$ cat config.mk
export PLATFORM = ihp-sg13g2
export DESIGN_NAME = calc_entry_ctrl
export DESIGN_NICKNAME = d
export VERILOG_FILES = /design/src/rtl/calc_pkg.sv /design/src/rtl/calc_digit_reg.sv /design/src/rtl/calc_entry_ctrl.sv
export SDC_FILE = /design/constraint.sdc
export NUM_CORES = 1
export LEC_CHECK = 0
export BUFFER_PORTS_ARGS = -buffer_cell sg13g2_buf_2
export CAP_MARGIN = 20
export CORE_ASPECT_RATIO = 2
export CORE_UTILIZATION = 26
export CTS_CLUSTER_SIZE = 5
export DETAILED_ROUTE_END_ITERATION = 6
export GPL_TIMING_DRIVEN = 0
export MAX_ROUTING_LAYER = Metal4
export REMOVE_ABC_BUFFERS = 1
export SYNTH_ARGS = -nofsm -noshare
export SYNTH_HDL_FRONTEND = slang
export SYNTH_SLANG_ARGS = --single-unit
$ cat constraint.sdc
create_clock -name clk -period 3.82 [get_ports clk]
set_clock_uncertainty 0.05 [all_clocks]
set_input_delay 0.764 -clock clk [delete_from_list [all_inputs] [get_ports clk]]
set_output_delay 0.764 -clock clk [all_outputs]
set_load 0.03 [all_outputs]
$ cat src/rtl/calc_pkg.sv
// Shared types for the calculator entry sequencer: FSM states, ALU opcodes, key codes.
package calc_pkg;

  typedef enum logic [1:0] {
    ENTER_A  = 2'd0,
    ENTER_B  = 2'd1,
    WAIT_RES = 2'd2,
    SHOW_RES = 2'd3
  } state_t;

  typedef enum logic [2:0] {
    OP_ADD = 3'd0,
    OP_SUB = 3'd1,
    OP_MUL = 3'd2,
    OP_AND = 3'd3,
    OP_OR  = 3'd4
  } alu_op_t;

  localparam logic [4:0] KEY_ADD = 5'h10;
  localparam logic [4:0] KEY_MUL = 5'h11;
  localparam logic [4:0] KEY_AND = 5'h12;
  localparam logic [4:0] KEY_EXE = 5'h13;
  localparam logic [4:0] KEY_SUB = 5'h14;
  localparam logic [4:0] KEY_OR  = 5'h15;
  localparam logic [4:0] KEY_CE  = 5'h16;
  localparam logic [4:0] KEY_CLR = 5'h17;

  function automatic logic is_operator(input logic [4:0] key);
    return (key == KEY_ADD) || (key == KEY_MUL) || (key == KEY_AND) ||
           (key == KEY_SUB) || (key == KEY_OR);
  endfunction

  function automatic alu_op_t key_to_aluop(input logic [4:0] key);
    alu_op_t op;
    case (key)
      KEY_SUB: op = OP_SUB;
      KEY_MUL: op = OP_MUL;
      KEY_AND: op = OP_AND;
      KEY_OR:  op = OP_OR;
      default: op = OP_ADD;
    endcase
    return op;
  endfunction

endpackage

$ cat src/rtl/calc_digit_reg.sv
// Hex operand register: shifts in one digit per shift pulse until NDIG digits are held.
// Clear beats load beats shift; digits beyond NDIG are dropped. Result visible next cycle.
module calc_digit_reg #(
  parameter int NDIG = 4,
  parameter int W    = 4 * NDIG,
  parameter int CW   = $clog2(NDIG + 1)
) (
  input  logic          clk,
  input  logic          rst,
  input  logic          clr,
  input  logic          shift,
  input  logic [3:0]    din,
  input  logic          load,
  input  logic [W-1:0]  load_val,
  input  logic [CW-1:0] load_cnt,
  output logic [W-1:0]  val,
  output logic [CW-1:0] cnt
);
  import calc_pkg::*;

  logic full;
  assign full = (cnt == CW'(NDIG));

  always_ff @(posedge clk) begin
    if (rst || clr) begin
      val <= '0;
      cnt <= '0;
    end else if (load) begin
      val <= load_val;
      cnt <= load_cnt;
    end else if (shift && !full) begin
      val <= {val[W-5:0], din};
      cnt <= cnt + CW'(1);
    end
  end

endmodule

$ cat src/rtl/calc_entry_ctrl.sv
// Keypad-to-ALU sequencer: builds operands A/B, starts the ALU on EXE, shows the result.
// One key per key_valid pulse; display lags a key by one cycle. Optional watchdog: CALC_TIMEOUT_EN.
module calc_entry_ctrl
  import calc_pkg::*;
#(
  parameter int NDIG        = 4,
  parameter int TIMEOUT_CYC = 64
) (
  input  logic                clk,
  input  logic                rst,
  input  logic                key_valid,
  input  logic [4:0]          key_val,
  input  logic                alu_done,
  input  logic [8*NDIG-1:0]   alu_result,
  output logic [4*NDIG-1:0]   op_a,
  output logic [4*NDIG-1:0]   op_b,
  output logic [2:0]          alu_op,
  output logic                alu_start,
  output logic [8*NDIG-1:0]   display_val,
  output logic [1:0]          entry_state,
  output logic                busy,
  output logic                err
);
  localparam int W  = 4 * NDIG;
  localparam int CW = $clog2(NDIG + 1);

  if (TIMEOUT_CYC < 2) begin : g_timeout_chk
    $error("TIMEOUT_CYC must be at least 2");
  end

  state_t          state;
  alu_op_t         alu_op_q;
  logic [2*W-1:0]  result_reg;
  logic [2*W-1:0]  disp;

  logic is_dig, is_op, is_exe, is_ce, is_clr;
  assign is_dig = key_valid && (key_val < 5'h10);
  assign is_op  = key_valid && is_operator(key_val);
  assign is_exe = key_valid && (key_val == KEY_EXE);
  assign is_ce  = key_valid && (key_val == KEY_CE);
  assign is_clr = key_valid && (key_val == KEY_CLR);

  logic          a_clr, a_shift, a_load, b_clr, b_shift;
  logic [W-1:0]  a_load_val, a_val, b_val;
  logic [CW-1:0] a_load_cnt, b_cnt, a_cnt_unused;

  always_comb begin
    a_clr      = 1'b0;
    a_shift    = 1'b0;
    a_load     = 1'b0;
    a_load_val = '0;
    a_load_cnt = '0;
    b_clr      = 1'b0;
    b_shift    = 1'b0;
    if (is_clr) begin
      a_clr = 1'b1;
      b_clr = 1'b1;
    end else begin
      case (state)
        ENTER_A: begin
          a_shift = is_dig;
          b_clr   = is_op;
          a_clr   = is_ce;
        end
        ENTER_B: begin
          b_shift = is_dig;
          b_clr   = is_ce;
        end
        SHOW_RES: begin
          // A restarts from the typed digit, or carries the truncated result forward
          if (is_dig) begin
            a_load     = 1'b1;
            a_load_val = {{(W-4){1'b0}}, key_val[3:0]};
            a_load_cnt = CW'(1);
          end else if (is_op || is_exe) begin
            a_load     = 1'b1;
            a_load_val = result_reg[W-1:0];
            a_load_cnt = CW'(NDIG);
            b_clr      = is_op;
          end else if (is_ce) begin
            a_clr = 1'b1;
            b_clr = 1'b1;
          end
        end
        default: ;
      endcase
    end
  end

  calc_digit_reg #(.NDIG(NDIG)) u_reg_a (
    .clk(clk), .rst(rst), .clr(a_clr), .shift(a_shift), .din(key_val[3:0]),
    .load(a_load), .load_val(a_load_val), .load_cnt(a_load_cnt),
    .val(a_val), .cnt(a_cnt_unused)
  );

  calc_digit_reg #(.NDIG(NDIG)) u_reg_b (
    .clk(clk), .rst(rst), .clr(b_clr), .shift(b_shift), .din(key_val[3:0]),
    .load(1'b0), .load_val('0), .load_cnt('0),
    .val(b_val), .cnt(b_cnt)
  );

  always_comb begin
    disp = '0;
    case (state)
      ENTER_A:  disp = {{W{1'b0}}, a_val};
      ENTER_B:  disp = {{W{1'b0}}, (b_cnt != '0) ? b_val : a_val};
      WAIT_RES: disp = {{W{1'b0}}, b_val};
      default:  disp = result_reg;
    endcase
  end

`ifdef CALC_TIMEOUT_EN
  localparam int WD_W = $clog2(TIMEOUT_CYC);
  logic [WD_W-1:0] wd_cnt;
`else
  assign err = 1'b0;
`endif

  always_ff @(posedge clk) begin
    if (rst) begin
      state       <= ENTER_A;
      alu_op_q    <= OP_ADD;
      alu_start   <= 1'b0;
      result_reg  <= '0;
      display_val <= '0;
`ifdef CALC_TIMEOUT_EN
      err         <= 1'b0;
      wd_cnt      <= '0;
`endif
    end else begin
      alu_start   <= 1'b0;
      display_val <= disp;
`ifdef CALC_TIMEOUT_EN
      wd_cnt <= '0;
      if ((is_dig || is_ce) && state != WAIT_RES)
        err <= 1'b0;
`endif
      if (is_clr || (is_ce && state == SHOW_RES)) begin
        state       <= ENTER_A;
        alu_op_q    <= OP_ADD;
        result_reg  <= '0;
        display_val <= '0;
`ifdef CALC_TIMEOUT_EN
        err         <= 1'b0;
`endif
      end else begin
        case (state)
          ENTER_A: begin
            if (is_op) begin
              alu_op_q <= key_to_aluop(key_val);
              state    <= ENTER_B;
            end
          end
          ENTER_B: begin
            // an operator only replaces the pending one before any B digit
            if (is_op && b_cnt == '0) begin
              alu_op_q <= key_to_aluop(key_val);
            end else if (is_exe && b_cnt != '0) begin
              alu_start <= 1'b1;
              state     <= WAIT_RES;
            end
          end
          WAIT_RES: begin
            if (alu_done) begin
              result_reg <= alu_result;
              state      <= SHOW_RES;
            end
`ifdef CALC_TIMEOUT_EN
            else if (wd_cnt == WD_W'(TIMEOUT_CYC - 1)) begin
              result_reg <= '0;
              err        <= 1'b1;
              state      <= SHOW_RES;
            end else begin
              wd_cnt <= wd_cnt + WD_W'(1);
            end
`endif
          end
          SHOW_RES: begin
            if (is_dig) begin
              state <= ENTER_A;
            end else if (is_op) begin
              alu_op_q <= key_to_aluop(key_val);
              state    <= ENTER_B;
            end else if (is_exe) begin
              alu_start <= 1'b1;
              state     <= WAIT_RES;
            end
          end
          default: state <= ENTER_A;
        endcase
      end
    end
  end

  assign op_a        = a_val;
  assign op_b        = b_val;
  assign alu_op      = alu_op_q;
  assign entry_state = state;
  assign busy        = (state == WAIT_RES);

endmodule

== Yosys cells after proc, flatten, opt, wreduce, memory -nomap -nowiden ==
Cells that the tools add are included.
Word-level totals
  register bits: 108
  output and inout port bits: 72
Cells by class
  $add $sub $neg: 2
  magnitude comparators: 1
  equality and inequality tests: 20
  mux-type cells: 50
  reductions and logical operators: 29
Operators by type and width (number)
  $mux 16: 7
  $pmux 32 s3: 1
  $eq 5x5->1 const B: 8
  $mux 3: 9
  $mux 1: 20
  $mux 2: 7
  $ne 2x2->1 const B: 6
  $pmux 3 s4: 1
  $logic_and 1x1->1: 10
  $pmux 3 s3: 1
  $logic_or 1x1->1: 8
  $pmux 2 s4: 1
  $add 3x1->3 const B: 2
  $eq 3x3->1 const B: 2
  $reduce_bool 3->1: 2
  $lt 5x5->1 const B: 1
  $reduce_and 5->1: 1
  $eq 2x2->1 const B: 2
  $ne 4x4->1 const B: 1
  $pmux 1 s2: 2
  $logic_not 3->1: 1
  $pmux 1 s3: 1
  $reduce_and 3->1: 1
  $eq 2x1->1 const B: 1
  other kinds (5): 6

== Logic depth before layout (Yosys ltp) ==
Gate-level depths: netlist (run 1).
  word-level depth: 12
  gate-level depth with buffers: 8

== By module ==
Synthesis (run 1) repeated with hierarchy kept, for this count alone.
Unflattened totals
  cell total of the unflattened synthesis: 578
  area, all modules: 9804.4 µm²
Modules (own cells, without submodules)
  calc_entry_ctrl: times used 1, cells each 350, area each 5903.5 µm², sequential area each 3429.2 µm²
  calc_digit_reg: times used 2, cells each 114, area each 1950.5 µm², sequential area each 930.8 µm²

== Worst setup path after synthesis (run 1) ==
OpenSTA, ideal clock, no wires.
  kind: input to register
  start point: in key_valid
  end point: reg u_reg_a.val[0]
  arrival time: 1.618 ns
  path slack: 2.032 ns
  stages on the path: 8
  cells stage by stage: nor2b_2 -> buf_8 -> and2_2 -> buf_8 -> a221oi_1 -> buf_8 -> nor2b_2 -> nor3_2
Between the ends
  longest elaborated chain between the ends: 7
  elaborated cells between the ends (all ways): 25
  those cells by class: mux: 16; reduce/logical: 9
Ends and longest elaborated chain
  start: declaration: RTL line calc_entry_ctrl.sv:11  | input logic key_valid,
  $logic_and 1x1->1 (on tied branches): RTL line calc_entry_ctrl.sv:40, calc_entry_ctrl.sv:38, calc_entry_ctrl.sv:39
  $mux 1 / $logic_or 1x1->1 (equally long branches): RTL line calc_entry_ctrl.sv:80, calc_entry_ctrl.sv:75
  $mux 1 / $mux 16 (equally long branches): RTL line calc_entry_ctrl.sv:75  | end else if (is_op || is_exe) begin
  $mux 1 / $mux 16 (equally long branches): RTL line calc_entry_ctrl.sv:71  | if (is_dig) begin
  $pmux 1 s2 (tied with other cells): RTL line calc_entry_ctrl.sv:59  | case (state)
  $mux 1 / $mux 16 (equally long branches): RTL line calc_entry_ctrl.sv:55  | if (is_clr) begin
  $logic_or 1x1->1 (tied with other cells): RTL line calc_digit_reg.sv:25  | if (rst || clr) begin
  end signal: assignment: RTL line calc_digit_reg.sv:29  | val <= load_val;
  end signal: assignment: RTL line calc_digit_reg.sv:32  | val <= {val[W-5:0], din};
  end: declaration: RTL line calc_digit_reg.sv:16  | output logic [W-1:0] val,
Parallel ways exist; a longest one is shown, timed or not.
A chain may end at the register's enable or synchronous reset.

== Worst setup path in the final report (run 1) ==
  start point: reg state[0], in the netlist entry_state[0]
  end point: reg u_reg_a.val[3]
Between the ends
  longest elaborated chain between the ends: 5
  elaborated cells between the ends (all ways): 14
  those cells by class: eq/ne: 1; mux: 9; reduce/logical: 4
Ends and longest elaborated chain
  start: declaration: RTL line calc_entry_ctrl.sv:31  | state_t state;
  start signal: assignment: RTL line calc_entry_ctrl.sv:121  | state <= ENTER_A;
  start signal: assignment: RTL line calc_entry_ctrl.sv:139  | state <= ENTER_A;
  start signal: assignment: RTL line calc_entry_ctrl.sv:151  | state <= ENTER_B;
  $logic_not 2->1: RTL line calc_entry_ctrl.sv:59
  $mux 1: RTL line calc_entry_ctrl.sv:59
  $mux 1: RTL line calc_entry_ctrl.sv:55
  $logic_and 1x1->1: RTL line calc_digit_reg.sv:31  | end else if (shift && !full) begin
  $reduce_bool 2->1 (no source line)
Parallel ways exist; a longest one is shown, timed or not.

==> impl_metrics.env, run 1 <==
export IMPL_slowest_delay_ps=250
export IMPL_slew_violations=0
export IMPL_tightest_slew_ps=331.0
export IMPL_syn_area_per_cell_sq_um=18.01
export IMPL_metal2_usage_pct=15.61
export IMPL_final_cell_mix="nand2_1, buf_2, dfrbpq_1, tiehi, a21oi_1"
export IMPL_num_nets_final=806
export IMPL_relSlewSlack_pct=86.80
export IMPL_drive_above_1_share_pct=21.77
export IMPL_dr_first_iter_drc_count=129
export IMPL_leakage_nw=1515
export IMPL_crit_family="buffers and inverters"
export IMPL_grt_overflow=0
export IMPL_netlist_instances=515
export IMPL_post_cts_setup_buffer_count=0
export IMPL_clockBufferDepth=2
export IMPL_synth_area_top_cells="dfrbpq_1, nand2_1, a21oi_1, a22oi_1, nor2b_2"
export IMPL_status="complete, but fails checks"
export IMPL_cts_made_buffers=17
export IMPL_dp_cells=746
export IMPL_taps=0
export IMPL_post_drt_wl_per_cell_um=30.49
export IMPL_ys_ff_latch=108
export IMPL_fp_coreArea_sq_um=35180
export IMPL_setup_viol_count_final=0
export IMPL_hold_path_class="register to register"
export IMPL_syn_cell_area_sq_um=9275
export IMPL_drcViolationCount=0
export IMPL_mostFrequentLayoutCell="nand2_1"
export IMPL_grt_pass1_vias=4420
export IMPL_core_rowCount=70
export IMPL_finalHoldViolations=0
export IMPL_h_tree_depth=4
export IMPL_rsz0062_at_grt="no"
export IMPL_ir_drop_mv=2.957
export IMPL_drv_fanout=1
export IMPL_worstPathMaxFanout=8
export IMPL_grt_max_degree=17
export IMPL_ys_seq_area_share_pct=57.05
export IMPL_yosysTopAreaCell="dfrbpq_1"
export IMPL_cp_slowest_cell="buf_1"
export IMPL_clockRootBuffer="buf_8"
export IMPL_routed_wl_mm=23.39
export IMPL_diodes=0
export IMPL_crit_type="register to register"
export IMPL_instances_no_fill=767
export IMPL_gp_congestion=0.6227
export IMPL_fill_cells=2336
export IMPL_num_vias=4135
export IMPL_area_growth_pct=26.23
export IMPL_dieArea_sq_um=50920
export IMPL_synth_distinct_cells=33
export IMPL_cts_repair_resized=0
export IMPL_grt_first_pass_wirelength_mm=33.98
export IMPL_cp_data_arrival_time_ps=2610
export IMPL_crit_path_cell_trace="buf_1 > and2_1 > buf_1 > buf_1 > and4_1 > buf_1 > buf_1 > a221oi_1 > buf_1 > buf_1 > or2_1 > a21oi_2"
export IMPL_synthDominantCellAreaShare_pct=57.05
export IMPL_crit_path_end_kind="register"
export IMPL_busiest_layer="Metal2"
export IMPL_max_freq_ghz=0.4009
export IMPL_grt_use_total_pct=8.843
export IMPL_hold_buffers=0
export IMPL_fin_tns_setup_ps=0
export IMPL_antenna_found_initial=0
export IMPL_cts_tree="built"
export IMPL_ant_nets=0
export IMPL_fin_crit_ps=2495
export IMPL_max_cap_violations=0
export IMPL_path_clk_slew_ps=30
export IMPL_yosys_warnings=1
export IMPL_violations="fanout limit"
export IMPL_clk_latency_ps=300
export IMPL_io_buffers=111
export IMPL_worst_path_buf_inv=7
export IMPL_gr_usage_metal3_pct=10.29
export IMPL_firstDrtPassIters=4
export IMPL_die_w_um=168.6
export IMPL_power_density_nw_per_um2=243.0
export IMPL_cts_sinks=108
export IMPL_via_per_inst=5.391
export IMPL_cpMostUsedCell="buf_1"
export IMPL_start_kind="register"
export IMPL_design_portCount=113
export IMPL_finalCritPeriodShare_pct=65.30
export IMPL_die_h_um=302.1
export IMPL_start_util_pct=26.36
export IMPL_required_ps=3930
export IMPL_place_hpwl_mm=18.09
export IMPL_metal4_usage_pct=0.1708
-- synthesized netlist by cell type --
library cell  number
nand2_1          120
dfrbpq_1         108
a21oi_1           73
a22oi_1           29
nor2b_2           20
and2_1            19
buf_2             16
nand3b_1          15
nor3_2            13
nor2_1            12
o21ai_1           11
buf_4             10
buf_1              9
buf_8              7
nor3_1             6
a21o_1             5
inv_1              5
nand2b_1           5
xor2_1             5
mux2_1             4
a21oi_2            3
a221oi_1           3
nand3_1            3
nand4_1            3
and4_1             2
nor2b_1            2
and2_2             1
nand2_2            1
nor2_2             1
or2_1              1
or3_1              1
tiehi              1
tielo              1
-- per-stage QoR --
stage / utilization (%) / hold WS [ps] / worst slack, ps / power, mW / instance area (sq um)
2_1_floorplan: - / 204.5 / 1674 / 1.775 / 9531
3_3_place_gp: 29.95 / 208.0 / 659.1 / 1.865 / 10540
3_5_place_dp: 31.09 / 209.7 / 1112 / 1.888 / 10940
4_1_cts: 33.28 / 218.1 / 1269 / 2.869 / 11710
5_1_grt: 33.28 / 227.1 / 1077 / 2.941 / 11710
6_report: 33.28 / 218.5 / 1325 / 2.845 / 11710
-- metal layers --
layer | routed length, um | up-vias
Metal5 | 0 | -
Metal1 | - | 2219
Metal2 | 11680 | 1836
Metal4 | 579 | 0
Metal3 | 11130 | 80
-- worst paths after layout --
kind             startpoint         endpoint  slack [ps]  cells after the start
max          entry_state[0]   u_reg_a.val[3]        1330                     12
min          result_reg[26]  display_val[26]         220                      1
max reg2reg  entry_state[0]   u_reg_a.val[3]        1330                     12
min reg2reg  result_reg[26]  display_val[26]         220                      1
-- cell type report --
class,count,area (sq um),area share [%]
clock buffers,17,749.3,6.400
clock inverters,4,21.77,0.1860
inverters,5,27.22,0.2325
multi-input cells,358,3422,29.23
flip-flops and latches,108,5291,45.19
tie cells,109,791.1,6.757
repair buffers,166,1406,12.01
-- logic make-up (layout without fill, tap and decap cells) --
family / after synthesis / count (layout) / share of synthesized area (%)
xor gates and xnor gates: 5 / 5 / 0.7826
buffers and inverters: 47 / 192 / 5.908
muxes: 4 / 4 / 0.7826
DFF: 108 / 108 / 57.05
and+or+nand+nor: 225 / 225 / 22.09
AOI/OAI and AO/OA: 124 / 124 / 13.23
other: 2 / 109 / 0.1565
-- report_power, final --
part / switching, mW / internal (mW) / total, mW
sequential: 0.0210 / 1.59 / 1.61
clock: 0.341 / 0.630 / 0.972
combinational: 0.167 / 0.0919 / 0.259
total: 0.529 / 2.31 / 2.84
Power figures use the tool's default switching activity.
==> inputs of run 2 (changes only) <==
--- a/config.mk
+++ b/config.mk
@@ -5,6 +5,7 @@
 export SDC_FILE = /design/constraint.sdc
 export NUM_CORES = 1
 export LEC_CHECK = 0
+export ABC_AREA = 1
 export BUFFER_PORTS_ARGS = -buffer_cell sg13g2_buf_2
 export CAP_MARGIN = 20
 export CORE_ASPECT_RATIO = 2
==> constraint.sdc (replaced) <==
create_clock -name clk -period 2.5 [get_ports clk]
set_clock_uncertainty 0.05 [all_clocks]
set_input_delay 0.5 -clock clk [delete_from_list [all_inputs] [get_ports clk]]
set_output_delay 0.5 -clock clk [all_outputs]
set_load 0.03 [all_outputs]
==> run 2 against run 1 <==
The flow still finishes with violations (fanout limit). Sequential share of layout area down 1.2 points. Power up 60%. Combinational power up 110%. Synthesized area up 3.2%. Sequential power up 56%. Final area up 2.8%. Critical path depth up 1. Highest routed layer unchanged.
==> impl_metrics.env, run 2 <==
export IMPL_via_per_inst=5.515
export IMPL_cts_sinks=108
export IMPL_synth_ff_type="dfrbpq_1"
export IMPL_path_clk_slew_ps=30
export IMPL_h_tree_depth=4
export IMPL_taps=0
export IMPL_tightest_slew_ps=415.2
export IMPL_grt_max_degree=17
export IMPL_pre_cts_ws_ps=-46.99
export IMPL_netlist_instances=597
export IMPL_slew_violations=0
export IMPL_fill_cells=2471
export IMPL_core_rowCount=71
export IMPL_finalHoldViolations=0
export IMPL_mostFrequentLayoutCell="nand2_1"
export IMPL_dieArea_sq_um=52310
export IMPL_design_portCount=113
export IMPL_fin_tns_setup_ps=0
export IMPL_place_area_sq_um=11230
export IMPL_cp_data_arrival_time_ps=2400
export IMPL_required_ps=2620
export IMPL_cpMostUsedCell="buf_1"
export IMPL_yosysMostFrequentCell="nand2_1"
export IMPL_place_hpwl_mm=18.64
export IMPL_r2r_start="entry_state[1]"
export IMPL_worstSetupStartpoint="entry_state[1]"
export IMPL_area_growth_pct=25.71
export IMPL_grt_pass1_vias=4746
export IMPL_grt_use_total_pct=8.629
export IMPL_hold_buffers=0
export IMPL_num_nets_final=895
export IMPL_grt_overflow=0
export IMPL_slowest_delay_ps=260
export IMPL_fin_crit_ps=2279
export IMPL_synthDominantCellAreaShare_pct=55.25
export IMPL_final_cell_mix="nand2_1, buf_2, dfrbpq_1, tiehi, a21oi_1"
export IMPL_ys_seq_area_share_pct=55.25
export IMPL_max_freq_ghz=0.4387
export IMPL_drive_above_1_share_pct=17.76
export IMPL_start_kind="register"
export IMPL_start_util_pct=26.36
export IMPL_crit_family="buffers and inverters"
export IMPL_cts_tree="built"
export IMPL_firstDrtPassIters=5
export IMPL_ant_nets=0
export IMPL_final_area_sq_um=12040
export IMPL_drcViolationCount=0
export IMPL_routed_wl_mm=23.61
export IMPL_cts_made_buffers=17
export IMPL_die_w_um=170.7
export IMPL_clockRootBuffer="buf_8"
export IMPL_grt_first_pass_wirelength_mm=35.24
export IMPL_synth_distinct_cells=28
export IMPL_drv_fanout=1
export IMPL_antenna_found_initial=0
export IMPL_syn_area_per_cell_sq_um=16.04
export IMPL_setup_viol_count_final=0
export IMPL_io_buffers=111
export IMPL_worst_path_buf_inv=10
export IMPL_clockBufferDepth=2
export IMPL_post_drt_wl_per_cell_um=27.58
export IMPL_fp_coreArea_sq_um=36330
export IMPL_die_h_um=306.4
export IMPL_power_density_nw_per_um2=378.6
export IMPL_diodes=0
export IMPL_ys_ff_latch=108
export IMPL_finalWorstSetupSlack_ps=220.6
export IMPL_max_cap_violations=0
export IMPL_hold_path_class="register to register"
export IMPL_num_vias=4721
export IMPL_total_power_mw=4.558
export IMPL_crit_type="register to register"
export IMPL_yosys_warnings=1
export IMPL_crit_path_end_kind="register"
export IMPL_yosysTopAreaCell="dfrbpq_1"
export IMPL_status="complete, but fails checks"
export IMPL_worstHoldStart="result_reg[19]"
export IMPL_finalCritPeriodShare_pct=91.18
export IMPL_relSlewSlack_pct=83.44
export IMPL_gp_congestion=0.5974
export IMPL_leakage_nw=1556
export IMPL_crit_path_cell_trace="nand2_2 > buf_1 > buf_1 > inv_2 > buf_1 > buf_1 > buf_2 > a21oi_2 > inv_4 > buf_1 > buf_4 > buf_2 > a21oi_1"
export IMPL_cp_slowest_cell="dfrbpq_1"
export IMPL_ir_drop_mv=9.607
export IMPL_violations="fanout limit"
export IMPL_syn_cell_area_sq_um=9576
export IMPL_worstPathMaxFanout=8
export IMPL_synthTopCellsByCount="nand2_1, dfrbpq_1, a21oi_1, nand3_1"
export IMPL_dr_first_iter_drc_count=309
export IMPL_synth_area_top_cells="dfrbpq_1, nand2_1, a21oi_1, nand3_1, nor2b_1"
export IMPL_rsz0062_at_grt="no"
export IMPL_clk_latency_ps=300
[run 2: worst register-to-register path: cells and delay by family, from the launching register on]
kind / cells / stage delay (ps)
AOI/OAI and AO/OA: 2 / 220
DFF: 1 / 260
buffers and inverters: 10 / 1480
and+or+nand+nor: 1 / 130
[run 2: cell families after synthesis]
kind of cell | after synthesis | synth area share (%)
flip-flops | 108 | 55.25
other | 2 | 0.1516
XOR/XNOR | 4 | 0.6063
AO/OA/AOI/OAI | 104 | 10.32
AND/OR/NAND/NOR | 301 | 25.58
buffers and inverters | 78 | 8.091
[run 2: layer usage]
metal / GRT usage (%) / part of all wire (%) / wire length, um / up-vias
Metal1: - / - / - / 2441
Metal2: 16.56 / 53 / 12530 / 2130
Metal3: 9.052 / 42 / 9929 / 150
Metal4: 0.1694 / 4.8 / 1143 / 0
Metal5: - / 0 / 0 / -
[run 2: area by class of cell]
type / count / area (sq um) / share of cell area, %
Multi-Input combinational cell: 409 / 3496 / 29.04
Inverter: 38 / 228.6 / 1.899
Timing Repair Buffer: 171 / 1461 / 12.13
Sequential cell: 108 / 5291 / 43.95
Clock inverter: 4 / 21.77 / 0.1809
Clock buffer: 17 / 749.3 / 6.225
Tie cell: 109 / 791.1 / 6.571
[run 2: timing repair]
action | 4_1_cts | 5_1_grt
hold endpoints to repair | 0 | 0
endpoints found under the setup margin | 8 | 31
gates cloned | 0 | 0
pin swaps | 0 | 1
resized for setup | 2 | 2
setup buffers | 0 | 3
[run 2: stage by stage]
step                hold slack [ps]  util [%]  std cells
floorplan                     206.9         -        664
global placement              212.4     29.77        775
detailed placement            215.6     30.91        832
CTS                           222.2     33.04        853
global route                  232.5     33.14        856
finish                        223.3     33.14        856
[run 2: power by group]
part / switching, mW / internal [mW]
combinational: 0.355 / 0.186
sequential: 0.0424 / 2.47
clock: 0.540 / 0.964
total: 0.938 / 3.62
[run 2: final timing paths]
check | slack (ps) | depth (start not counted) | endpoint
max reg2reg | 220 | 13 | display_val[11]
min | 220 | 1 | display_val[19]
min reg2reg | 220 | 1 | display_val[19]
max | 220 | 13 | display_val[11]
